### src/rtl/seqdet_pkg.sv
// Shared definitions for the 1011 detector and its hit logger.
// Latency: n/a (types and constants only).
// Backpressure: n/a.
package seqdet_pkg;

    localparam int TS_W_DEF  = 16;
    localparam int CNT_W_DEF = 8;
    localparam int DEPTH_DEF = 4;

    typedef logic [TS_W_DEF-1:0] ts_t;

    // Detector progress through the 1011 pattern, as probed on outstate.
    typedef enum logic [1:0] {
        DET_IDLE   = 2'b00,
        DET_GOT1   = 2'b01,
        DET_GOT10  = 2'b10,
        DET_GOT101 = 2'b11
    } det_state_t;

endpackage

### src/rtl/seq_hit_logger_fifo.sv
// Synchronous first-word-fall-through FIFO for hit timestamps.
// Latency: push visible at head one cycle later; pop advances head next cycle.
// Backpressure: push while full is ignored unless a pop happens in the same cycle.
module hit_fifo #(
    parameter int W     = 16,
    parameter int DEPTH = 4
) (
    input  logic                     clk,
    input  logic                     rst_n,
    input  logic                     clr,
    input  logic                     push,
    input  logic                     pop,
    input  logic [W-1:0]             din,
    output logic [W-1:0]             dout,
    output logic                     valid,
    output logic [$clog2(DEPTH):0]   level,
    output logic                     full
);

    localparam int AW = $clog2(DEPTH);

    logic [W-1:0]  mem_q [DEPTH];
    logic [AW-1:0] wr_ptr_q, wr_ptr_d;
    logic [AW-1:0] rd_ptr_q, rd_ptr_d;
    logic [AW:0]   level_q, level_d;
    logic          do_push, do_pop;

    assign valid   = (level_q != '0);
    assign full    = (level_q == (AW+1)'(DEPTH));
    assign level   = level_q;
    // Pop frees a slot in the same cycle, so a full FIFO can still accept.
    assign do_pop  = pop & valid;
    assign do_push = push & (~full | do_pop);
    // Head is forced to zero when empty so reset and clear show a clean bus.
    assign dout    = valid ? mem_q[rd_ptr_q] : '0;

    // Pointer and level next-state; clear overrides push and pop.
    always_comb begin
        wr_ptr_d = wr_ptr_q;
        rd_ptr_d = rd_ptr_q;
        level_d  = level_q;
        if (clr) begin
            wr_ptr_d = '0;
            rd_ptr_d = '0;
            level_d  = '0;
        end else begin
            if (do_push) wr_ptr_d = wr_ptr_q + AW'(1);
            if (do_pop)  rd_ptr_d = rd_ptr_q + AW'(1);
            level_d = level_q + (AW+1)'(do_push) - (AW+1)'(do_pop);
        end
    end

    // Pointer and level registers.
    always_ff @(posedge clk or negedge rst_n) begin
        if (!rst_n) begin
            wr_ptr_q <= '0;
            rd_ptr_q <= '0;
            level_q  <= '0;
        end else begin
            wr_ptr_q <= wr_ptr_d;
            rd_ptr_q <= rd_ptr_d;
            level_q  <= level_d;
        end
    end

    // Storage array; contents are only observed through valid entries.
    always_ff @(posedge clk) begin
        if (do_push && !clr) mem_q[wr_ptr_q] <= din;
    end

endmodule

### src/rtl/seq_hit_logger.sv
// Timestamps each rising edge of the detector output and queues it for readout.
// Latency: hit visible on ts_valid/hit_count one cycle after y_in rises.
// Backpressure: ts_valid/ts_ready; hits arriving while full are dropped and flagged.
module seq_hit_logger
    import seqdet_pkg::*;
#(
    parameter int TS_W  = TS_W_DEF,
    parameter int CNT_W = CNT_W_DEF,
    parameter int DEPTH = DEPTH_DEF
) (
    input  logic                     clk,
    input  logic                     rst_n,
    input  logic                     clr,
    input  logic                     y_in,
    output logic                     ts_valid,
    output logic [TS_W-1:0]          ts_data,
    input  logic                     ts_ready,
    output logic [CNT_W-1:0]         hit_count,
    output logic                     overflow,
    output logic [$clog2(DEPTH):0]   fifo_level
);

    logic [TS_W-1:0]  ts_q, ts_d;
    logic [CNT_W-1:0] cnt_q, cnt_d;
    logic             ovf_q, ovf_d;
    logic             y_q;
    logic             hit, pop, full;

    // A level held high counts once: only the 0->1 transition is a hit.
    assign hit = y_in & ~y_q;
    assign pop = ts_valid & ts_ready;

    hit_fifo #(
        .W     (TS_W),
        .DEPTH (DEPTH)
    ) u_fifo (
        .clk   (clk),
        .rst_n (rst_n),
        .clr   (clr),
        .push  (hit & ~clr),
        .pop   (ts_ready),
        .din   (ts_q),
        .dout  (ts_data),
        .valid (ts_valid),
        .level (fifo_level),
        .full  (full)
    );

    // Timestamp, saturating counter and sticky drop flag next-state.
    always_comb begin
        ts_d  = ts_q + TS_W'(1);
        cnt_d = cnt_q;
        ovf_d = ovf_q;
        if (clr) begin
            ts_d  = '0;
            cnt_d = '0;
            ovf_d = 1'b0;
        end else if (hit) begin
            if (cnt_q != '1) cnt_d = cnt_q + CNT_W'(1);
            if (full && !pop) ovf_d = 1'b1;
        end
    end

    // State registers; y_q keeps tracking y_in through clear.
    always_ff @(posedge clk or negedge rst_n) begin
        if (!rst_n) begin
            ts_q  <= '0;
            cnt_q <= '0;
            ovf_q <= 1'b0;
            y_q   <= 1'b0;
        end else begin
            ts_q  <= ts_d;
            cnt_q <= cnt_d;
            ovf_q <= ovf_d;
            y_q   <= y_in;
        end
    end

    assign hit_count = cnt_q;
    assign overflow  = ovf_q;

endmodule
### config.mk
export PLATFORM = ihp-sg13g2
export DESIGN_NAME = seq_hit_logger
export DESIGN_NICKNAME = d
export VERILOG_FILES = /design/src/rtl/seqdet_pkg.sv /design/src/rtl/seq_hit_logger_fifo.sv /design/src/rtl/seq_hit_logger.sv
export SDC_FILE = /design/constraint.sdc
export NUM_CORES = 1
export LEC_CHECK = 0
export BUFFER_PORTS_ARGS = -buffer_cell sg13g2_buf_4
export CORE_ASPECT_RATIO = 0.6
export CORE_UTILIZATION = 59
export DETAILED_ROUTE_END_ITERATION = 8
export PLACE_DENSITY = 0.81
export SYNTH_ARGS = -nofsm -noshare
export SYNTH_HDL_FRONTEND = slang
export SYNTH_SLANG_ARGS = --single-unit
export TNS_END_PERCENT = 20
### constraint.sdc
create_clock -name clk -period 1.5 [get_ports clk]
set_clock_uncertainty 0.15 [all_clocks]
set_input_delay 0.375 -clock clk [delete_from_list [all_inputs] [get_ports clk]]
set_output_delay 0.375 -clock clk [all_outputs]
set_load 0.01 [all_outputs]
==> impl_metrics.xml, run 1 <==
<?xml version="1.0" encoding="UTF-8"?>
<metrics>
  <group name="floorplanning">
    <metric name="die_height" unit="um">128</metric>
    <metric name="rows" unit="">24</metric>
    <metric name="tap-cell-count" unit="">0</metric>
    <metric name="start_util" unit="%">60.6</metric>
    <metric name="die_w" unit="um">190</metric>
    <metric name="io_pins" unit="">34</metric>
    <metric name="core_area" unit="mm2">0.0140</metric>
    <metric name="die-area" unit="mm2">0.0242</metric>
  </group>
  <group name="final_layout">
    <metric name="final_nets" unit="">503</metric>
    <metric name="count_of_inserted_antenna_diode_cells" unit="">0</metric>
    <metric name="post_layout_nonfiller_instances" unit="">511</metric>
    <metric name="share_of_layout_cells_above_drive_strength_1" unit="%">14.7</metric>
    <metric name="layout-area-overhead-vs-synth" unit="%">22.1</metric>
    <metric name="final_area" unit="mm2">0.0103</metric>
    <metric name="final_core_utilization" unit="%">74.0</metric>
  </group>
  <group name="critical_path">
    <metric name="critical-path-top-delay-family" unit="">flip-flops</metric>
    <metric name="worstSetupStartpointType" unit="">flip-flop</metric>
    <metric name="worstSetupPathType" unit="">flip-flop to output port</metric>
    <metric name="worst-path-buf-inv" unit="">2</metric>
    <metric name="cp_data_arrival_time" unit="ns">1.05</metric>
    <metric name="cp_common_cell" unit="">sg13g2_buf_4</metric>
    <metric name="crit_fanout" unit="">4</metric>
    <metric name="cp_slowest_stage_delay" unit="ns">0.23</metric>
    <metric name="startpoint_of_the_lowest_slack_register_to_register_path" unit="">ts_q[10]</metric>
    <metric name="critPathLaunch" unit="">u_fifo.rd_ptr_q[0]</metric>
    <metric name="list_of_cells_traversed_by_the_critical_path" unit="">buf_4, mux4_1, and2_1, buf_4</metric>
    <metric name="worst_path_max_delay_cell" unit="">sg13g2_dfrbpq_2</metric>
    <metric name="timing.critical_path.to_type" unit="">output port</metric>
    <metric name="worst_ep_required_time" unit="ns">0.97</metric>
  </group>
  <group name="drt">
    <metric name="wl_cell" unit="um">26.5</metric>
    <metric name="dr.first_iter.drc_count" unit="">172</metric>
    <metric name="routed_via_density" unit="">5.88</metric>
    <metric name="metal3_wirelength" unit="um">6470</metric>
    <metric name="metal4_length" unit="um">176</metric>
    <metric name="post-route-drc-count" unit="">0</metric>
    <metric name="metal2_routed_wirelength_after_detailed_routing" unit="um">6890</metric>
    <metric name="vias_after_detailed_routing" unit="">3003</metric>
    <metric name="postRouteAntennaNets" unit="">0</metric>
    <metric name="detailed_routing_iterations_pass_1" unit="">4</metric>
    <metric name="detail_route.wirelength" unit="um">13500</metric>
  </group>
  <group name="clock_tree">
    <metric name="ctsLongestPathBuffers" unit="">2</metric>
    <metric name="clock_tree.htree_level_count" unit="">4</metric>
    <metric name="clock_sinks" unit="">97</metric>
    <metric name="cts_tree" unit="">built</metric>
    <metric name="insertion_delay" unit="ns">0.30</metric>
    <metric name="clk_pin_slew_worst_paths" unit="ns">0.03</metric>
    <metric name="tritoncts.num_buffers" unit="">17</metric>
    <metric name="hold_buffers" unit="">0</metric>
    <metric name="library_cell_used_as_clock_root_buffer" unit="">sg13g2_buf_8</metric>
  </group>
  <group name="pwr">
    <metric name="cell_internal_pwr" unit="mW">5.37</metric>
    <metric name="switching_power_as_a_share_of_total_power" unit="%">15.0</metric>
    <metric name="leakagePower" unit="nW">309</metric>
    <metric name="sequentialPowerShare" unit="%">57.2</metric>
    <metric name="power.combinational.fraction" unit="%">4.5</metric>
    <metric name="power.clock.fraction" unit="%">38.3</metric>
    <metric name="irDropWorstVdd" unit="mV">4.22</metric>
    <metric name="power_density" unit="mW/mm2">611</metric>
    <metric name="netSwitchingPower" unit="mW">0.945</metric>
  </group>
  <group name="sta">
    <metric name="finalHoldViolCount" unit="">0</metric>
    <metric name="achievable-frequency" unit="MHz">633</metric>
    <metric name="setup_viol" unit="">16</metric>
    <metric name="layout_min_cycle_time" unit="ns">1.58</metric>
    <metric name="transition_at_the_pin_with_the_smallest_max_transition_slack" unit="ns">0.337</metric>
    <metric name="timing.final.max_slew_violations" unit="">0</metric>
    <metric name="slew-limit-headroom" unit="%">86.5</metric>
    <metric name="fin_crit_sh" unit="%">105</metric>
    <metric name="unrepaired_setup_endpoints_after_global_routing" unit="">yes</metric>
    <metric name="final_critical_path_setup_slack" unit="ns">-0.0787</metric>
    <metric name="number_of_max_fanout_violations_in_the_final_report" unit="">1</metric>
  </group>
  <group name="logic_synthesis">
    <metric name="synth.mux.area_fraction" unit="%">21.1</metric>
    <metric name="synth_sequential_area_ratio" unit="%">56.1</metric>
    <metric name="netlist_instances" unit="">371</metric>
    <metric name="syn_avg_cell_area" unit="um2">22.8</metric>
    <metric name="yosysWarningCount" unit="">1</metric>
    <metric name="synth_xor_area_share" unit="%">3.26</metric>
    <metric name="synth_simple_gate_area_share" unit="%">11.8</metric>
    <metric name="yosys.cell_types.count" unit="">28</metric>
    <metric name="synth.ff_latch_count" unit="">97</metric>
    <metric name="synth_compound_gate_area_share" unit="%">1.89</metric>
    <metric name="largest_family_of_logic_cells_by_synthesized_area" unit="">multiplexers</metric>
    <metric name="synth.cell_area" unit="mm2">0.00847</metric>
  </group>
  <group name="global_routing">
    <metric name="gr-usage-all-layers" unit="%">8.06</metric>
    <metric name="grt_pass1_wl" unit="um">21600</metric>
    <metric name="grt-ovfl-total" unit="">0</metric>
    <metric name="antenna_found_initial" unit="">0</metric>
    <metric name="grt_pass1_vias" unit="">3294</metric>
    <metric name="grt_max_degree" unit="">17</metric>
  </group>
  <group name="place">
    <metric name="place_area" unit="mm2">0.00941</metric>
    <metric name="buffer_ports.inserted" unit="">33</metric>
    <metric name="globalplace.congestion" unit="">0.506</metric>
    <metric name="placed_cells_incl_taps" unit="">476</metric>
    <metric name="post-dp-hpwl" unit="um">9580</metric>
  </group>
  <group name="status">
    <metric name="run_status" unit="">finished with violations</metric>
    <metric name="failing_checks" unit="">fanout limit, setup timing</metric>
  </group>
  <group name="min_path">
    <metric name="hp-start" unit="">clr</metric>
    <metric name="type_of_the_tightest_min_delay_check" unit="">input port to flip-flop</metric>
  </group>
  <group name="flow_run">
    <metric name="cap_violations" unit="">0</metric>
  </group>
</metrics>
==> sequential cells by signal, summed over array words and instances (netlist names) <==
| signal | flops |
|---|---|
| u_fifo.mem_q | 64 |
| ts_q | 16 |
| hit_count | 8 |
| u_fifo.level | 3 |
| u_fifo.rd_ptr_q | 2 |
| u_fifo.wr_ptr_q | 2 |
| overflow | 1 |
| y_q | 1 |
==> placed cells by master (no fill, tap or decap), types with 10 or more instances in the layout <==
master           Yosys  final
sg13g2_buf_4         4     37
sg13g2_nor3_1       10     10
sg13g2_mux2_1       65     65
sg13g2_buf_1        20     33
sg13g2_inv_1         7     22
sg13g2_nor2_1       29     29
sg13g2_dfrbpq_1     97     93
sg13g2_buf_16        0     17
sg13g2_mux4_1       16     16
sg13g2_tiehi         1     64
sg13g2_and2_1       20     19
sg13g2_xnor2_1      13     13
==> power by group through the flow <==
| stage | Sequential (mW) | Combinational, mW | Clock [mW] |
|---|---|---|---|
| global placement | 3.64 | 0.264 | 0 |
| detailed placement | 3.64 | 0.267 | 0 |
| CTS | 3.61 | 0.281 | 2.45 |
| global route | 3.62 | 0.307 | 2.56 |
| finish | 3.61 | 0.285 | 2.42 |
| floorplan | 3.63 | 0.208 | 0 |
==> per-stage QoR <==
stage                     power (mW)  worst slack [ns]  hold WS, ns  setup TNS [ns]
after floorplan                 3.84            0.0368        0.145               0
after global placement          3.90           -0.0451        0.135          -0.770
after detailed placement        3.91           -0.0383        0.144          -0.843
after CTS                       6.34           -0.0986       0.0777           -1.24
after global routing            6.49            -0.129       0.0721           -1.76
final                           6.32           -0.0787       0.0891          -0.909
==> timing repair <==
item | in CTS | in global routing
setup buffers | 2 | 1
pin swaps | 6 | 2
endpoints found under the setup margin | 17 | 17
gates resized for setup | 12 | 3
==> logic make-up (layout without fill, tap and decap cells) <==
| logic type | Yosys count | after routing |
|---|---|---|
| mux | 81 | 81 |
| flops | 97 | 97 |
| compound gates | 16 | 16 |
| other cells | 1 | 64 |
| simple gates | 110 | 110 |
| buf+inv | 47 | 124 |
| xor+xnor | 19 | 19 |
==> final timing paths <==
path                                       to  slack [ns]  cells after the start
setup reg to reg                     ts_q[11]        0.17                      4
setup / recovery                  ts_data[10]       -0.08                      4
min in group asynchronous             ts_q[1]        0.14                      1
max in group asynchronous            overflow        0.79                      2
hold reg to reg                      overflow        0.15                      2
hold / removal             u_fifo.wr_ptr_q[0]        0.09                      2
==> Yosys cell counts <==
cell / instances / area (um2)
sg13g2_dfrbpq_1: 97 / 4750
sg13g2_mux2_1: 65 / 1180
sg13g2_nor2_1: 29 / 210
sg13g2_and2_1: 20 / 181
sg13g2_buf_1: 20 / 145
sg13g2_mux4_1: 16 / 610
sg13g2_xnor2_1: 13 / 189
sg13g2_nor3_1: 10 / 90.7
sg13g2_buf_2: 9 / 81.6
sg13g2_nand2_1: 9 / 65.3
sg13g2_nand3_1: 9 / 81.6
sg13g2_nor2b_1: 8 / 72.6
sg13g2_a21oi_1: 7 / 63.5
sg13g2_and4_1: 7 / 102
sg13g2_buf_8: 7 / 165
sg13g2_inv_1: 7 / 38.1
sg13g2_nor4_1: 7 / 76.2
sg13g2_o21ai_1: 6 / 54.4
sg13g2_xor2_1: 6 / 87.1
sg13g2_nand4_1: 5 / 54.4
sg13g2_buf_4: 4 / 58.1
sg13g2_nand2b_1: 3 / 27.2
sg13g2_a221oi_1: 2 / 29.0
sg13g2_a21o_1: 1 / 12.7
sg13g2_nand3b_1: 1 / 12.7
sg13g2_or2_1: 1 / 9.07
sg13g2_or3_1: 1 / 12.7
sg13g2_tiehi: 1 / 7.26
==> final cells by class <==
class	count	area, um2
clock inverters	15	81.6
flip-flops and latches	97	4760
repair buffers	85	1020
fillers	554	3640
clock buffers	17	749
tie cells	64	464
multi-input cells	226	3220
inverters	7	38.1
==> layer usage <==
metal	global-route usage, %	vias up	part of all wire [%]
Metal5	0	-	0
Metal3	13.8	38	48
Metal1	-	1585	-
Metal2	19.1	1380	51
Metal4	0	0	1.3
Power figures use the tool's default switching activity.
==> inputs of run 2 (changes only) <==
CORE_UTILIZATION = 54   (was 59)
PLACE_DENSITY = 0.78   (was 0.81)
clock period = 1.29 ns   (was 1.5 ns; I/O delays follow)
==> run 2 against run 1 <==
Net effect: the run still ends with fanout limit, setup timing unresolved; total power is 17% higher; non-clock buffer count is 15 higher; cell area up 2.7%; setup slack lost 0.16 ns; critical path depth is the same; clock power increased by 17%; first-iteration DRC count rose by 0.58%; critical path type unchanged; largest power group unchanged.
==> impl_metrics.xml, run 2 (synthesized netlist as in run 1, its figures left out) <==
<?xml version="1.0" encoding="UTF-8"?>
<metrics>
  <group name="drt">
    <metric name="detail_route.wirelength" unit="um">13600</metric>
    <metric name="routed_via_density" unit="">5.77</metric>
    <metric name="detailed_routing_iterations_pass_1" unit="">4</metric>
    <metric name="metal3_wirelength" unit="um">6500</metric>
    <metric name="postRouteAntennaNets" unit="">0</metric>
    <metric name="post-route-drc-count" unit="">0</metric>
    <metric name="metal4_length" unit="um">212</metric>
    <metric name="dr.first_iter.drc_count" unit="">173</metric>
    <metric name="vias_after_detailed_routing" unit="">3033</metric>
    <metric name="wl_cell" unit="um">25.9</metric>
    <metric name="metal2_routed_wirelength_after_detailed_routing" unit="um">6910</metric>
  </group>
  <group name="final_layout">
    <metric name="nFillCells" unit="">663</metric>
    <metric name="final_cell_mix" unit="">sg13g2_dfrbpq_1, sg13g2_mux2_1, sg13g2_tiehi</metric>
    <metric name="count_of_inserted_antenna_diode_cells" unit="">0</metric>
    <metric name="final_area" unit="mm2">0.0106</metric>
    <metric name="layout-area-overhead-vs-synth" unit="%">25.4</metric>
    <metric name="final_core_utilization" unit="%">69.7</metric>
    <metric name="number_of_flip_flops_in_the_largest_register" unit="">64</metric>
    <metric name="share_of_layout_cells_above_drive_strength_1" unit="%">16.9</metric>
    <metric name="top_register" unit="">u_fifo.mem_q</metric>
    <metric name="final_nets" unit="">518</metric>
    <metric name="mostFrequentLayoutCell" unit="">sg13g2_dfrbpq_1</metric>
  </group>
  <group name="critical_path">
    <metric name="crit_fanout" unit="">4</metric>
    <metric name="worstSetupStartpointType" unit="">flip-flop</metric>
    <metric name="worstSetupPathType" unit="">flip-flop to output port</metric>
    <metric name="cp_data_arrival_time" unit="ns">1.06</metric>
    <metric name="timing.reg2reg.setup_slack" unit="ns">-0.04</metric>
    <metric name="regToRegEndpoint" unit="">u_fifo.mem_q[2][0]</metric>
    <metric name="startpoint_of_the_lowest_slack_register_to_register_path" unit="">u_fifo.level[1]</metric>
    <metric name="timing.critical_path.to_type" unit="">output port</metric>
    <metric name="reg2regPathDepth" unit="">7</metric>
    <metric name="worst_ep_required_time" unit="ns">0.82</metric>
  </group>
  <group name="clock_tree">
    <metric name="cts_tree" unit="">built</metric>
    <metric name="clock_tree.htree_level_count" unit="">4</metric>
    <metric name="clock_sinks" unit="">97</metric>
    <metric name="ctsLongestPathBuffers" unit="">2</metric>
    <metric name="library_cell_used_as_clock_root_buffer" unit="">sg13g2_buf_8</metric>
    <metric name="tritoncts.num_buffers" unit="">17</metric>
    <metric name="clk_pin_slew_worst_paths" unit="ns">0.03</metric>
    <metric name="insertion_delay" unit="ns">0.30</metric>
  </group>
  <group name="floorplanning">
    <metric name="die_height" unit="um">132</metric>
    <metric name="start_util" unit="%">55.6</metric>
    <metric name="die-area" unit="mm2">0.0260</metric>
    <metric name="rows" unit="">25</metric>
    <metric name="die_w" unit="um">197</metric>
    <metric name="io_pins" unit="">34</metric>
    <metric name="tap-cell-count" unit="">0</metric>
    <metric name="core_area" unit="mm2">0.0152</metric>
  </group>
  <group name="sta">
    <metric name="unrepaired_setup_endpoints_after_global_routing" unit="">yes</metric>
    <metric name="number_of_max_fanout_violations_in_the_final_report" unit="">1</metric>
    <metric name="fin_crit_sh" unit="%">119</metric>
    <metric name="transition_at_the_pin_with_the_smallest_max_transition_slack" unit="ns">0.281</metric>
    <metric name="finalHoldWorstSlack" unit="ns">0.0472</metric>
    <metric name="timing.final.max_slew_violations" unit="">0</metric>
    <metric name="finalHoldViolCount" unit="">0</metric>
    <metric name="setup_viol" unit="">49</metric>
    <metric name="final_critical_path_setup_slack" unit="ns">-0.240</metric>
    <metric name="slew-limit-headroom" unit="%">88.8</metric>
    <metric name="layout_min_cycle_time" unit="ns">1.53</metric>
    <metric name="achievable-frequency" unit="MHz">654</metric>
  </group>
  <group name="place">
    <metric name="place_area" unit="mm2">0.00959</metric>
    <metric name="post-dp-hpwl" unit="um">9980</metric>
    <metric name="buffer_ports.inserted" unit="">33</metric>
    <metric name="globalplace.congestion" unit="">0.484</metric>
  </group>
  <group name="min_path">
    <metric name="endpoint_of_the_worst_hold_timing_path" unit="">y_q</metric>
    <metric name="hp-start" unit="">y_in</metric>
    <metric name="worst_hold_path.num_cells" unit="">2</metric>
    <metric name="type_of_the_tightest_min_delay_check" unit="">input port to flip-flop</metric>
  </group>
  <group name="global_routing">
    <metric name="grt_pass1_wl" unit="um">21800</metric>
    <metric name="gr-usage-all-layers" unit="%">7.45</metric>
    <metric name="grt-ovfl-total" unit="">0</metric>
    <metric name="grt_pass1_vias" unit="">3338</metric>
    <metric name="antenna_found_initial" unit="">0</metric>
    <metric name="grt_max_degree" unit="">17</metric>
  </group>
  <group name="pwr">
    <metric name="netSwitchingPower" unit="mW">1.11</metric>
    <metric name="sequentialPowerShare" unit="%">57.0</metric>
    <metric name="power_density" unit="mW/mm2">694</metric>
    <metric name="cell_internal_pwr" unit="mW">6.25</metric>
    <metric name="power.clock.fraction" unit="%">38.3</metric>
    <metric name="power.combinational.fraction" unit="%">4.7</metric>
    <metric name="switching_power_as_a_share_of_total_power" unit="%">15.1</metric>
    <metric name="leakagePower" unit="nW">368</metric>
    <metric name="irDropWorstVdd" unit="mV">6.39</metric>
  </group>
  <group name="status">
    <metric name="run_status" unit="">finished with violations</metric>
    <metric name="failing_checks" unit="">fanout limit, setup timing</metric>
  </group>
  <group name="flow_run">
    <metric name="cap_violations" unit="">0</metric>
  </group>
</metrics>
==> run 2: layout make-up <==
type                            count  area (um2)  share of cell area, %
Tie cell                           64         464                   4.38
Sequential cell                    97        4760                   44.8
Clock buffer                       17         749                   7.06
Clock inverter                     15        81.6                  0.769
Timing Repair Buffer              100        1230                   11.6
Inverter                            7        38.1                  0.359
Multi-Input combinational cell    226        3290                   31.0
==> run 2: critical path, cell delays in order, from the launching register on <==
cell and delay [ns]:
sg13g2_dfrbpq_2 0.24, sg13g2_buf_8 0.12, sg13g2_mux4_1 0.22, sg13g2_and2_2 0.11, sg13g2_buf_8 0.08
==> run 2: stage by stage <==
step | TNS [ns] | std cells | power [mW] | setup WS, ns
3_3_place_gp | -10.49 | 490 | 4.55 | -0.201
5_1_grt | -7.94 | 526 | 7.56 | -0.284
3_5_place_dp | -10.46 | 490 | 4.55 | -0.200
4_1_cts | -3.83 | 523 | 7.39 | -0.244
6_report | -4.39 | 526 | 7.37 | -0.240
2_1_floorplan | -0.363 | 434 | 4.46 | -0.0184
==> run 2: repair_timing <==
item / CTS / global route
resized for setup: 7 / 20
setup buffers: 1 / 3
endpoints found under the setup margin: 21 / 77
pin swaps: 9 / 10
hold buffers: 0 / 0
hold endpoints to repair: 0 / 0
==> run 2: power by group through the flow <==
stage	sequential, mW	clock (mW)	combinational (mW)
after detailed placement	4.23	0	0.324
after global placement	4.23	0	0.318
final	4.20	2.82	0.348
after global routing	4.20	2.99	0.374
after floorplan	4.22	0	0.245
after CTS	4.19	2.85	0.338
==> run 2: worst max-delay path by stage <==
| stage | end | startpoint | slack [ns] | depth (start not counted) |
|---|---|---|---|---|
| after floorplan | u_fifo.mem_q[0][11] | y_in | -0.02 | 6 |
| after global placement | u_fifo.mem_q[2][9] | y_in | -0.20 | 7 |
| after detailed placement | u_fifo.mem_q[2][7] | y_in | -0.20 | 7 |
| after CTS | ts_data[4] | u_fifo.rd_ptr_q[0] | -0.24 | 4 |
| after global routing | ts_data[4] | u_fifo.rd_ptr_q[0] | -0.28 | 4 |
| final | ts_data[15] | u_fifo.rd_ptr_q[0] | -0.24 | 4 |
==> run 2: layer usage <==
layer,track usage (%),vias up,part of all wire [%]
Metal2,17.3,1374,51
Metal5,0,-,0
Metal3,13.0,45,48
Metal4,0,2,1.6
Metal1,-,1612,-
